<file path="src/rtl/processor_program_feeder_if.sv">
// Bundles the loader, processor (DIN/Run/Done) and status signals of the program feeder.
// master is the feeder's view; slave is the loader/processor side.
interface processor_program_feeder_if #(
  parameter int AW = 5,
  parameter int CW = 8
);
  logic          prog_we;
  logic [AW-1:0] prog_addr;
  logic [15:0]   prog_data;
  logic          start;
  logic [AW-1:0] last_addr;
  logic          Done;
  logic [15:0]   DIN;
  logic          Run;
  logic [AW-1:0] pc;
  logic          busy;
  logic          finished;
  logic          error;
  logic [1:0]    err_code;
  logic [CW-1:0] retired;

  modport master (
    input  prog_we, prog_addr, prog_data, start, last_addr, Done,
    output DIN, Run, pc, busy, finished, error, err_code, retired
  );

  modport slave (
    output prog_we, prog_addr, prog_data, start, last_addr, Done,
    input  DIN, Run, pc, busy, finished, error, err_code, retired
  );
endinterface

</file>
<file path="src/rtl/processor_program_feeder.sv">
// Feeds a loadable program to a multicycle processor over DIN/Run/Done, one instruction
// at a time, with a Done watchdog, truncated-mvi detection and a saturating retire count.
module processor_program_feeder #(
  parameter int AW      = 5,
  parameter int DEPTH   = 32,
  parameter int TIMEOUT = 15,
  parameter int CW      = 8
) (
  input logic                         Clock,
  input logic                         Resetn,
  processor_program_feeder_if.master  bus
);

  localparam int WW = $clog2(TIMEOUT + 1);
  localparam logic [AW-1:0] PC_ONE   = AW'(1);
  localparam logic [AW-1:0] PC_TWO   = AW'(2);
  localparam logic [AW-1:0] PC_ZERO  = AW'(0);
  localparam logic [WW-1:0] WD_ONE   = WW'(1);
  localparam logic [WW-1:0] WD_LIMIT = WW'(TIMEOUT - 1);
  localparam logic [CW-1:0] RET_ONE  = CW'(1);
  localparam logic [CW-1:0] RET_MAX  = {CW{1'b1}};

  typedef enum logic [2:0] {
    IDLE  = 3'd0,
    ISSUE = 3'd1,
    EXEC  = 3'd2,
    FIN   = 3'd3,
    ERR   = 3'd4
  } state_t;

  function automatic logic is_mvi(input logic [15:0] word);
    return word[8:6] == 3'b001;
  endfunction

  logic [15:0]   mem_r [DEPTH];
  state_t        state_r, state_n_s;
  logic [15:0]   din_r, din_n_s;
  logic [AW-1:0] pc_r, pc_n_s;
  logic [AW-1:0] last_r, last_n_s;
  logic [CW-1:0] ret_r, ret_n_s;
  logic [1:0]    ec_r, ec_n_s;
  logic [WW-1:0] wdog_r, wdog_n_s;

  logic          halted_s;
  logic          trunc_s;
  logic [AW-1:0] len_s;
  logic [AW-1:0] pc_adv_s;
  logic [AW-1:0] last_word_s;
  logic [15:0]   start_word_s;

  assign halted_s    = (state_r == IDLE) || (state_r == FIN) || (state_r == ERR);
  assign trunc_s     = is_mvi(din_r) && (pc_r == last_r);
  // Memory is frozen while running, so the opcode can be re-read at pc during EXEC.
  assign len_s       = is_mvi(mem_r[pc_r]) ? PC_TWO : PC_ONE;
  assign pc_adv_s    = pc_r + len_s;
  assign last_word_s = pc_adv_s - PC_ONE;
  // A write to word 0 on the start edge must be seen by the run it launches.
  assign start_word_s = (bus.prog_we && (bus.prog_addr == PC_ZERO)) ? bus.prog_data : mem_r[0];

  // Program memory write port, open only while no program is running.
  always_ff @(posedge Clock) begin
    if (bus.prog_we && halted_s) begin
      mem_r[bus.prog_addr] <= bus.prog_data;
    end
  end

  // State and datapath registers with synchronous active-low reset.
  always_ff @(posedge Clock) begin
    if (!Resetn) begin
      state_r <= IDLE;
      din_r   <= 16'h0000;
      pc_r    <= PC_ZERO;
      last_r  <= PC_ZERO;
      ret_r   <= {CW{1'b0}};
      ec_r    <= 2'b00;
      wdog_r  <= {WW{1'b0}};
    end else begin
      state_r <= state_n_s;
      din_r   <= din_n_s;
      pc_r    <= pc_n_s;
      last_r  <= last_n_s;
      ret_r   <= ret_n_s;
      ec_r    <= ec_n_s;
      wdog_r  <= wdog_n_s;
    end
  end

  // Next-state and datapath update logic.
  always_comb begin
    state_n_s = state_r;
    din_n_s   = din_r;
    pc_n_s    = pc_r;
    last_n_s  = last_r;
    ret_n_s   = ret_r;
    ec_n_s    = ec_r;
    wdog_n_s  = wdog_r;
    case (state_r)
      IDLE, FIN, ERR: begin
        if (bus.start) begin
          state_n_s = ISSUE;
          pc_n_s    = PC_ZERO;
          din_n_s   = start_word_s;
          ret_n_s   = {CW{1'b0}};
          ec_n_s    = 2'b00;
          last_n_s  = bus.last_addr;
        end else begin
          state_n_s = state_r;
        end
      end
      ISSUE: begin
        if (trunc_s) begin
          state_n_s = ERR;
          ec_n_s    = 2'b10;
        end else begin
          if (is_mvi(din_r)) begin
            din_n_s = mem_r[pc_r + PC_ONE];
          end else begin
            din_n_s = din_r;
          end
          wdog_n_s  = {WW{1'b0}};
          state_n_s = EXEC;
        end
      end
      EXEC: begin
        if (bus.Done) begin
          ret_n_s = (ret_r == RET_MAX) ? ret_r : ret_r + RET_ONE;
          if (last_word_s == last_r) begin
            state_n_s = FIN;
          end else begin
            pc_n_s    = pc_adv_s;
            din_n_s   = mem_r[pc_adv_s];
            state_n_s = ISSUE;
          end
        end else if (wdog_r == WD_LIMIT) begin
          wdog_n_s  = wdog_r + WD_ONE;
          ec_n_s    = 2'b01;
          state_n_s = ERR;
        end else begin
          wdog_n_s = wdog_r + WD_ONE;
        end
      end
      default: begin
        state_n_s = IDLE;
      end
    endcase
  end

  assign bus.DIN      = din_r;
  assign bus.Run      = (state_r == ISSUE) && !trunc_s;
  assign bus.pc       = pc_r;
  assign bus.busy     = (state_r == ISSUE) || (state_r == EXEC);
  assign bus.finished = (state_r == FIN);
  assign bus.error    = (state_r == ERR);
  assign bus.err_code = ec_r;
  assign bus.retired  = ret_r;

endmodule

</file>
<file path="src/flat_wrapper.sv">
// flat-port wrapper written by rule: the top's interface ports become plain ports
module processor_program_feeder_flat 
#(
  parameter int AW      = 5,
  parameter int DEPTH   = 32,
  parameter int TIMEOUT = 15,
  parameter int CW      = 8
)
  (Clock, Resetn, bus_prog_we, bus_prog_addr, bus_prog_data, bus_start, bus_last_addr, bus_Done, bus_DIN, bus_Run, bus_pc, bus_busy, bus_finished, bus_error, bus_err_code, bus_retired);
  processor_program_feeder_if #(.AW(AW), .CW(CW)) bus_i ();
  input logic Clock;
  input logic Resetn;
  input wire logic [$bits(bus_i.prog_we)-1:0] bus_prog_we;
  input wire logic [$bits(bus_i.prog_addr)-1:0] bus_prog_addr;
  input wire logic [$bits(bus_i.prog_data)-1:0] bus_prog_data;
  input wire logic [$bits(bus_i.start)-1:0] bus_start;
  input wire logic [$bits(bus_i.last_addr)-1:0] bus_last_addr;
  input wire logic [$bits(bus_i.Done)-1:0] bus_Done;
  output wire logic [$bits(bus_i.DIN)-1:0] bus_DIN;
  output wire logic [$bits(bus_i.Run)-1:0] bus_Run;
  output wire logic [$bits(bus_i.pc)-1:0] bus_pc;
  output wire logic [$bits(bus_i.busy)-1:0] bus_busy;
  output wire logic [$bits(bus_i.finished)-1:0] bus_finished;
  output wire logic [$bits(bus_i.error)-1:0] bus_error;
  output wire logic [$bits(bus_i.err_code)-1:0] bus_err_code;
  output wire logic [$bits(bus_i.retired)-1:0] bus_retired;
  assign bus_i.prog_we = bus_prog_we;
  assign bus_i.prog_addr = bus_prog_addr;
  assign bus_i.prog_data = bus_prog_data;
  assign bus_i.start = bus_start;
  assign bus_i.last_addr = bus_last_addr;
  assign bus_i.Done = bus_Done;
  assign bus_DIN = bus_i.DIN;
  assign bus_Run = bus_i.Run;
  assign bus_pc = bus_i.pc;
  assign bus_busy = bus_i.busy;
  assign bus_finished = bus_i.finished;
  assign bus_error = bus_i.error;
  assign bus_err_code = bus_i.err_code;
  assign bus_retired = bus_i.retired;
  processor_program_feeder #(.AW(AW), .DEPTH(DEPTH), .TIMEOUT(TIMEOUT), .CW(CW)) u_core (.Clock(Clock), .Resetn(Resetn), .bus(bus_i));
endmodule
</file>
<file path="config.mk">
export PLATFORM = ihp-sg13g2
export DESIGN_NAME = processor_program_feeder_flat
export DESIGN_NICKNAME = d
export VERILOG_FILES = /design/src/rtl/processor_program_feeder_if.sv /design/src/rtl/processor_program_feeder.sv /design/src/flat_wrapper.sv
export SDC_FILE = /design/constraint.sdc
export NUM_CORES = 1
export LEC_CHECK = 0
export BUFFER_PORTS_ARGS = -buffer_cell sg13g2_buf_2
export CORE_UTILIZATION = 51
export DETAILED_ROUTE_END_ITERATION = 16
export PLACE_DENSITY_LB_ADDON = 0.05
export SYNTH_ARGS = -nofsm -noshare
export SYNTH_HDL_FRONTEND = slang
export SYNTH_SLANG_ARGS = --single-unit
</file>
<file path="constraint.sdc">
create_clock -name Clock -period 4.3 [get_ports Clock]
set_clock_uncertainty 0.15 [all_clocks]
set_input_delay 0.43 -clock Clock [delete_from_list [all_inputs] [get_ports Clock]]
set_output_delay 0.43 -clock Clock [all_outputs]
set_load 0.05 [all_outputs]
</file>
Word level (Yosys, flattened, before mapping):

Memory sizes are Yosys's and may differ from the RTL's. A register that Yosys moved wholly into a read port is not among the register bits.
Index checks and enable logic that the tools add are counted.

* register bits after elaboration: 43
* latch bits: 0
* memory bits (writable): 512
* ROM bits: 0
* output and inout bits: 35
* memories: 1

* add/sub/neg operators: 5
* multiply operators: 0
* div/mod/pow operators: 0
* magnitude comparators: 0
* eq/ne operators: 20
* shift-type cells: 0
* muxes and demuxes: 34
* bitwise logic cells: 0
* reductions and logical operators: 21

Memory list
* u_core.mem_r: words 32, bits a word 16, rd ports 4, clocked after Yosys merged registers in 1, wr ports 1, RTL line processor_program_feeder.sv:35 `logic [15:0] mem_r [DEPTH];`

Operators with widths (number)
* 2-to-1 mux 16 bit: 6
* case mux 16 bit (3 select lines): 1
* 2-to-1 mux 5 bit: 5
* 2-to-1 mux 8 bit: 3
* case mux 8 bit (2 select lines): 1
* 2-to-1 mux 2 bit: 6
* 2-to-1 mux 3 bit: 4
* inequality test 2 bit, second input constant: 6
* == test 5 bit: 2
* case mux 5 bit (2 select lines): 1
* == test 3 x 1 -> 1 bit, second input constant: 3
* case mux 3 bit (3 select lines): 1
* adder 8 x 1 -> 8 bit, second input constant: 1
* == test 8 bit, second input constant: 1
* 2-to-1 mux 4 bit: 2
* case mux 4 bit (2 select lines): 1
* AND reduction 4 bit: 2
* == test 3 x 2 -> 1 bit, second input constant: 2
* inequality test 2 x 1 -> 1 bit, second input constant: 3
* case mux 2 bit (3 select lines): 1
* AND reduction 6 bit: 1
* adder 5 x 1 -> 5 bit, second input constant: 1
* adder 5 bit: 1
* zero test 5 bit: 1
* other kinds (16): 24

Depth between registers and ports, before layout:

Gate-level depths: netlist (run 1).

* depth in word-level cells: 10
* depth in mapped cells: 19

Worst setup path before layout (run 1):

OpenSTA, ideal clock, no wires.

* path type: reg-to-reg
* from: reg (tool-made name)
* to: reg u_core.din_r[8], in the netlist u_core.bus.DIN[8]
* library setup time: 134 ps
* arrival time: 2147 ps
* path slack: 1869 ps
* stages on the path, launching flop included: 18
* period minus slack after synthesis: 2431 ps
* cells stage by stage: dfrbpq_1 > buf_16 > buf_16 > nor2_1 > a221oi_1 > or4_1 > buf_4 > and2_1 > buf_4 > or4_1 > buf_4 > a221oi_1 > buf_8 > mux4_1 > mux2_1 > mux2_1 > a221oi_1 > a221oi_1

RTL lines
* to (signal assigned): RTL line processor_program_feeder.sv:79 `din_r <= din_n_s;`
* to (decl): RTL line processor_program_feeder.sv:37 `logic [15:0] din_r, din_n_s;`

==> flow_summary_export.csv, run 1 <==
group,metric,value,unit
yosys,ys_top_cells_by_area,"dfrbpq_1 42%, mux2_1 21%, mux4_1 11%",
cells_and_area,antenna_cells,0,
yosys,synth_top_area_share,0.421,
critical_path,cp_top_family,"buffers and inverters",
placed_design,place.gp.congestion,0.548,
drt,via_per_inst,7.28,
grt,first_global_vias,28538,
clocking,cts_tree,"done",
clocking,cts_buffers,87,
cells_and_area,drive_gt1_frac,0.0521,
sta,clock.fmax,0.254,GHz
sta,rsz0062_at_grt,"no",
clocking,cts_resized,0,
critical_path,crit_top_cell,"buf_1",
floorplan,tap_cells,0,
grt,grt_util_all_layers,0.149,
critical_path,arrival,4.01,ns
drt,vias,28936,
power_and_ir_drop,power.density,233,nW/µm²
drt,wl_per_cell,45.2,µm
sta,fanout_violations,1,
drt,drc_errors,0,
critical_path,cp_cell_sequence,"buf_1, buf_1, nor2b_1, a221oi_1, or4_1, and2_1, nor4_1, buf_1, buf_1, buf_1, buf_1, mux4_1, mux2_1, a221oi_1, o21ai_1",
cells_and_area,layout_commonest_cell,"mux2_1",
yosys,avgSynthCellArea,19.9,µm²
critical_path,max_stage_delay,0.69,ns
sta,finalWorstSetupSlack,0.361,ns
critical_path,critPathMaxFanout,8,
floorplan,initial_core_util,0.513,
yosys,ys_warn_count,1,
yosys,ys_seq_elements,560,
grt,gr-total-overflow,0,
placed_design,dp_hpwl,138000,µm
sta,slew_violations,0,
critical_path,timing_worst_setup_path_type,"reg2reg",
critical_path,cp-end-kind,"flop",
min_path,hold_path_class,"in2reg",
floorplan,io_pins,66,
clocking,cts_root_buf,"buf_16",
clocking,cts_hold_buf,0,
sta,min_period,3.94,ns
sta,fin_crit_sh,0.916,
floorplan,coreArea,127000,µm²
clocking,htree_levels,4,
cells_and_area,final_cell_mix,"754 x mux2_1, 560 x dfrbpq_1, 560 x tiehi",
yosys,ys_types,38,
power_and_ir_drop,ir_drop,3.93,mV
yosys,synth_ff_type,"dfrbpq_1",
cells_and_area,nets,3998,
drt,drt_iter0_drc,2422,
status,violations,"fanout limit",
grt,grt_max_degree,17,
grt,antenna_found_initial,0,
cells_and_area,fin_util,0.573,
critical_path,critical_path.startpoint_type,"flop",
placed_design,place_worst_setup_slack,0.479,ns
floorplan,die_w,392,µm
yosys,ys_seq_area_frac,0.421,
placed_design,port_buffers,65,
floorplan,die-area,154000,µm²
sta,fin_tns_setup,0,ns
grt,grt_pass1_wl,252000,µm
yosys,synthCells,3277,
job,max-cap-violations,0,
cells_and_area,area_growth,11.7,%
drt,drt-pass1-iter-count,5,
clocking,clk_latency,0.35,ns
drt,route.antenna.remaining_nets,0,
floorplan,num_rows,94,
clocking,postCtsSetupRepairBufs,0,
sta,tightestPinTransition,1.08,ns
clocking,clk_pin_slew,0.03,ns
yosys,synth_top_cell_by_area,"dfrbpq_1",
power_and_ir_drop,leakagePower,3.84,µW
sta,slew_headroom,0.569,
sta,hold_viol,0,
clocking,clock-sinks,560,
cells_and_area,fill_cells,6516,
floorplan,fp.dieH,392,µm
status,outcome,"finished, violations left",
yosys,syn_area,65100,µm²
critical_path,slowest_stage,"nor4_1",
critical_path,cp_num_buf_inv,6,
sta,setup_viol,0,
drt,wl,180000,µm
critical_path,required,4.37,ns
clocking,clockBufferDepth,3,
==> layout make-up <==
type | instances | area [µm²] | share of cell area
Clock buffer | 97 | 4400 | 0.0605
Tie cell | 560 | 4060 | 0.0559
Sequential cell | 560 | 27400 | 0.377
Multi-Input combinational cell | 2239 | 33000 | 0.453
Inverter | 30 | 165 | 0.00227
Timing Repair Buffer | 489 | 3740 | 0.0515
==> where the power goes <==
part	total [µW]	internal [µW]	switching (µW)
clock network	4960	3270	1690
logic	2880	1510	1370
registers	9080	8370	708
==> state kept, by name (all words and copies together), names as in the netlist, named ones only <==
register,count
u_core.mem_r,512
u_core.last_r,5
u_core.wdog_r,4
u_core.state_r,3
u_core.bus.DIN,16
u_core.bus.retired,8
u_core.bus.pc,5
u_core.bus.err_code,2
==> path summary, 6_finish.rpt <==
kind                                             start                endpoint  slack, ns  depth (start not counted)
worst max-delay path                              flop       u_core.bus.DIN[5]       0.36                         15
worst min-delay path                  bus_last_addr[3]        u_core.last_r[3]       0.11                          3
worst max register to register                    flop       u_core.bus.DIN[5]       0.36                         15
worst min register to register  u_core.bus.err_code[0]  u_core.bus.err_code[0]       0.15                          2
==> worst reg2reg max path: cells and delay by family (launching register included) <==
family | cells | stage delay (ns)
buffers and inverters | 6 | 1.40
flip-flops | 1 | 0.20
AND/OR/NAND/NOR | 4 | 1.31
AO/OA/AOI/OAI | 3 | 0.35
multiplexers | 2 | 0.40
==> cells in the mapped netlist, types with 78 or more instances <==
cell type,instances
buf_1,232
nand2_1,124
nand3_1,95
nor2_1,184
dfrbpq_1,560
buf_2,125
nor3_1,81
o21ai_1,183
a221oi_1,78
nand2b_1,84
mux4_1,185
mux2_1,754
a21oi_1,119
==> through the flow <==
stage	hold WS (ns)	instance area, µm²	cells	total power, µW
floorplan	0.141	69200	3836	11200
global placement	0.137	68400	3878	11800
detailed placement	0.151	68400	3878	11900
CTS	0.0363	72800	3975	16900
global route	0.0326	72800	3975	17400
finish	0.112	72800	3975	16900
==> layer usage <==
metal   vias up  routed length [µm]  GRT usage
Metal4      105               11200    0.00822
Metal2    13954               83800      0.343
Metal1    13355                   -          -
Metal5        -                1660    0.00284
Metal3     1522               82900      0.249
==> cells by family after synthesis <==
| logic type | after synthesis | synth area share |
|---|---|---|
| AOI/OAI and AO/OA | 463 | 0.0737 |
| xor gates and xnor gates | 18 | 0.00401 |
| DFF | 560 | 0.421 |
| muxes | 939 | 0.318 |
| other | 1 | 0.000111 |
| and+or+nand+nor | 819 | 0.110 |
| buffers and inverters | 477 | 0.0728 |
(Power assumes the default switching activity.)
==> run 2: changes to the inputs <==
Settings changed: HOLD_SLACK_MARGIN set to 0.12.
==> run 2 against run 1 <==
Sequential power hardly changed; worst hold slack better by 0.037 ns; non-clock buffer count is 15 higher; core utilization is 0.19 points higher; design area is 0.34% higher; wire length hardly changed; clock power hardly changed; the flow still finishes with violations (fanout limit); register-to-register slack hardly changed.
==> flow_summary_export.csv, run 2 (synthesis gave the netlist of run 1 again) <==
group,metric,value,unit
drt,wl,180000,µm
clocking,clk_latency,0.35,ns
status,outcome,"finished, violations left",
sta,fanout_violations,1,
sta,hold_viol,0,
sta,slew_violations,0,
grt,grt_max_degree,17,
min_path,hold_path_class,"reg2reg",
cells_and_area,design_area,73000,µm²
critical_path,timing_worst_setup_path_type,"reg2reg",
floorplan,die_w,392,µm
cells_and_area,drive_gt1_frac,0.0519,
sta,finalWorstSetupSlack,0.367,ns
critical_path,slowest_stage,"nor4_1",
sta,clock.fmax,0.254,GHz
floorplan,fp.dieH,392,µm
drt,drt_iter0_drc,2389,
clocking,cts_buffers,87,
grt,first_global_vias,28611,
floorplan,num_rows,94,
critical_path,critPathMaxFanout,8,
drt,wl_per_cell,45.0,µm
critical_path,cp_top_family,"buffers and inverters",
sta,min_period,3.93,ns
critical_path,cp-end-kind,"flop",
critical_path,max_stage_delay,0.68,ns
grt,gr-total-overflow,0,
drt,vias,28903,
clocking,cts_root_buf,"buf_16",
grt,grt_util_all_layers,0.149,
grt,grt_pass1_wl,252000,µm
cells_and_area,layout_commonest_cell,"mux2_1",
power_and_ir_drop,power.density,232,nW/µm²
floorplan,coreArea,127000,µm²
placed_design,port_buffers,65,
power_and_ir_drop,leakagePower,3.83,µW
clocking,clockBufferDepth,3,
cells_and_area,multi_input_area,33000,µm²
cells_and_area,regArea,27400,µm²
sta,holdWs,0.149,ns
cells_and_area,largest-register,"u_core.mem_r",
clocking,clock-sinks,560,
clocking,clk_pin_slew,0.03,ns
clocking,cts_tree,"done",
floorplan,die-area,154000,µm²
sta,setup_viol,0,
clocking,postCtsSetupRepairBufs,0,
critical_path,cp_num_buf_inv,6,
drt,via_per_inst,7.24,
drt,route.antenna.remaining_nets,0,
sta,fin_tns_setup,0,ns
critical_path,crit_top_cell,"buf_1",
floorplan,io_pins,66,
critical_path,critical_path.startpoint_type,"flop",
sta,rsz0062_at_grt,"no",
grt,antenna_found_initial,0,
cells_and_area,fill_cells,6496,
cells_and_area,area_growth,12.1,%
sta,tightestPinTransition,1.06,ns
critical_path,cp_cell_sequence,"buf_1, buf_1, nor2b_1, a221oi_1, or4_1, and2_1, nor4_1, buf_1, buf_1, buf_1, buf_1, mux4_1, mux2_1, a221oi_1, o21ai_1",
status,violations,"fanout limit",
placed_design,dp_hpwl,138000,µm
clocking,htree_levels,4,
drt,drc_errors,0,
power_and_ir_drop,ir_drop,3.92,mV
sta,slew_headroom,0.576,
floorplan,initial_core_util,0.513,
cells_and_area,fin_util,0.575,
job,max-cap-violations,0,
placed_design,place_worst_setup_slack,0.479,ns
sta,fin_crit_sh,0.915,
placed_design,place.gp.congestion,0.548,
cells_and_area,final_cell_mix,"754 x mux2_1, 560 x dfrbpq_1, 560 x tiehi",
cells_and_area,antenna_cells,0,
placed_design,placed_area,68400,µm²
floorplan,tap_cells,0,
drt,drt-pass1-iter-count,5,
cells_and_area,nets,4013,
cells_and_area,largest_reg_flops,512,
critical_path,required,4.37,ns
critical_path,arrival,4.00,ns
run 2: tightest hold or removal path, cell delays in order (launching register included):
cell and delay, ns:
dfrbpq_1 0.18, a21oi_1 0.05, nor3_1 0.04
run 2: final timing paths:
path | start | end | slack (ns) | cells past startpoint
setup / recovery | flop | u_core.bus.DIN[5] | 0.37 | 15
hold / removal | u_core.bus.err_code[0] | u_core.bus.err_code[0] | 0.15 | 2
setup reg to reg | flop | u_core.bus.DIN[5] | 0.37 | 15
hold reg to reg | u_core.bus.err_code[0] | u_core.bus.err_code[0] | 0.15 | 2
run 2: routing by layer:
layer | GRT usage | wire length (µm)
Metal2 | 0.343 | 83900
Metal3 | 0.249 | 83100
Metal4 | 0.00822 | 11300
Metal5 | 0.00284 | 1480
run 2: area by class of cell:
cell class,instances,share of cell area
inverter,30,0.00226
tie,560,0.0557
timing repair buffer,504,0.0546
sequential,560,0.376
clock buffer,97,0.0603
multi-input combinational,2239,0.451
run 2: stage by stage:
| stage | power, µW | cells |
|---|---|---|
| after global placement | 11800 | 3878 |
| final | 16900 | 3990 |
| after floorplan | 11200 | 3836 |
| after CTS | 16900 | 3989 |
| after detailed placement | 11900 | 3878 |
| after global routing | 17400 | 3990 |
run 2: power breakdown:
group	total [µW]	internal [µW]	switching, µW
logic	2890	1510	1370
clock network	4970	3270	1690
registers	9090	8370	711
run 2: what timing repair did:
item / in CTS / in global routing
gates resized for setup: 0 / 0
hold buffers: 14 / 1
endpoints found under the hold margin: 26 / 1
==> run 3: changes to the inputs <==
Settings changed: CORE_UTILIZATION 51 to 45, GPL_TIMING_DRIVEN set to 0.
==> run 3 against run 2 <==
The run ends with fanout limit, setup timing unresolved; total power increased by 5.1%; fmax shrank 8.9%; register-to-register slack lost 0.38 ns; critical path type unchanged; largest cell class unchanged.
==> flow_summary_export.csv, run 3 (synthesis gave the netlist of run 1 again) <==
group,metric,value,unit
floorplan,die_w,415,µm
cells_and_area,fill_cells,7792,
floorplan,num_rows,100,
sta,fin_crit_sh,1.00,
critical_path,max_stage_delay,0.26,ns
sta,slew_headroom,0.629,
clocking,clk_pin_slew,0.02,ns
sta,tightestPinTransition,0.930,ns
job,max-cap-violations,0,
critical_path,timing_worst_setup_path_type,"reg2reg",
clocking,clock-sinks,560,
floorplan,die-area,173000,µm²
critical_path,cp_top_family,"buffers and inverters",
critical_path,critical_path.startpoint_type,"flop",
grt,grt_pass1_wl,354000,µm
floorplan,coreArea,144000,µm²
cells_and_area,final_cell_mix,"754 x mux2_1, 560 x dfrbpq_1, 560 x tiehi",
critical_path,critPathMaxFanout,8,
drt,drc_errors,0,
sta,hold_viol,0,
cells_and_area,nets,4278,
critical_path,arrival,4.37,ns
sta,min_period,4.32,ns
clocking,postCtsSetupRepairBufs,0,
cells_and_area,drive_gt1_frac,0.0954,
critical_path,required,4.36,ns
drt,vias,33680,
sta,slew_violations,0,
drt,drt-pass1-iter-count,6,
grt,antenna_found_initial,1,
power_and_ir_drop,power.density,234,nW/µm²
grt,grt_util_all_layers,0.205,
cells_and_area,layout_commonest_cell,"mux2_1",
floorplan,io_pins,66,
placed_design,dp_hpwl,216000,µm
clocking,htree_levels,4,
clocking,cts_buffers,87,
cells_and_area,multi_input_area,33000,µm²
cells_and_area,largest_reg_flops,512,
drt,drt_iter0_drc,4834,
critical_path,slowest_stage,"buf_2",
cells_and_area,regArea,27400,µm²
clocking,clk_latency,0.36,ns
grt,first_global_vias,30609,
power_and_ir_drop,ir_drop,4.15,mV
placed_design,place.gp.congestion,0.625,
critical_path,cp-end-kind,"flop",
drt,wl,279000,µm
sta,fanout_violations,1,
power_and_ir_drop,power.total,17800,µW
critical_path,cp_cell_sequence,"buf_2, buf_4, buf_2, buf_4, buf_2, buf_4, buf_4, buf_2, buf_4, buf_4, buf_1, buf_4, buf_4, buf_2, buf_2, buf_2, buf_2, o21ai_1, a221oi_1, a221oi_1",
sta,setup_viol,2,
placed_design,placed_area,71600,µm²
sta,holdWs,0.143,ns
min_path,hold_path_class,"reg2reg",
placed_design,port_buffers,43,
grt,gr-total-overflow,0,
floorplan,tap_cells,0,
clocking,cts_root_buf,"buf_16",
clocking,clockBufferDepth,3,
status,outcome,"finished, violations left",
status,violations,"fanout limit, setup timing",
drt,wl_per_cell,65.5,µm
drt,route.antenna.remaining_nets,0,
grt,grt_max_degree,17,
cells_and_area,area_growth,16.9,%
sta,clock.fmax,0.232,GHz
cells_and_area,largest-register,"u_core.mem_r",
sta,finalWorstSetupSlack,-0.0164,ns
floorplan,fp.dieH,415,µm
clocking,cts_tree,"done",
drt,via_per_inst,7.91,
cells_and_area,design_area,76200,µm²
sta,rsz0062_at_grt,"no",
power_and_ir_drop,leakagePower,4.70,µW
floorplan,initial_core_util,0.453,
critical_path,cp_num_buf_inv,17,
-- run 3: cell count changes in the layout (fill, tap and decap cells not counted), sizes merged --
cell and change:
dlygate4sd3 -8, buf +273, antennanp +1
-- run 3: layout make-up --
| cell class | instances | area share |
|---|---|---|
| tie | 560 | 0.0534 |
| inverter | 30 | 0.00217 |
| multi-input combinational | 2239 | 0.433 |
| buffer | 447 | 0.0601 |
| timing repair buffer | 322 | 0.0335 |
| clock buffer | 97 | 0.0578 |
| sequential | 560 | 0.360 |
| antenna | 1 | 0.0000715 |
-- run 3: path summary, 6_finish.rpt --
kind         cells past startpoint                    from  slack, ns                      to
min                              2  u_core.bus.err_code[0]       0.14  u_core.bus.err_code[0]
min reg2reg                      2  u_core.bus.err_code[0]       0.14  u_core.bus.err_code[0]
max reg2reg                     20        u_core.bus.pc[0]      -0.02      u_core.bus.DIN[11]
max                             20        u_core.bus.pc[0]      -0.02      u_core.bus.DIN[11]
-- run 3: repair_timing --
| action | CTS | global route |
|---|---|---|
| hold endpoints to repair | 7 | 0 |
| setup endpoints to repair | 17 | 16 |
| hold buffers | 7 | 0 |
| gates resized for setup | 20 | 14 |
-- run 3: per-stage QoR --
step	setup WS [ns]	cells	utilization	setup TNS (ns)
6_report	-0.0164	4256	0.530	-0.0197
5_1_grt	0.000255	4255	0.530	0
4_1_cts	0.0124	4255	0.530	0
3_5_place_dp	-1.37	4151	0.498	-14.19
3_3_place_gp	1.06	3879	0.484	0
2_1_floorplan	1.87	3836	-	0
-- run 3: power by group --
group | internal [µW] | total (µW) | switching, µW
logic | 1750 | 3710 | 1960
registers | 8370 | 9040 | 664
clock network | 3280 | 5050 | 1770
-- run 3: routing by layer --
| metal | up-vias | global-route usage | wire, µm | share of wire |
|---|---|---|---|---|
| Metal1 | 13930 | - | - | - |
| Metal2 | 16089 | 0.425 | 107000 | 0.38 |
| Metal3 | 3147 | 0.353 | 129000 | 0.46 |
| Metal4 | 514 | 0.0345 | 35100 | 0.13 |
| Metal5 | - | 0.0124 | 8360 | 0.030 |
-- run 3: worst reg2reg max path, stage by stage, from the launching register on --
cell	delay, ns
dfrbpq_1	0.20
buf_2	0.11
buf_4	0.12
buf_2	0.21
buf_4	0.18
buf_2	0.22
buf_4	0.21
buf_4	0.22
buf_2	0.22
buf_4	0.24
buf_4	0.16
buf_1	0.18
buf_4	0.19
buf_4	0.19
buf_2	0.20
buf_2	0.25
buf_2	0.24
buf_2	0.26
o21ai_1	0.14
a221oi_1	0.18
a221oi_1	0.13
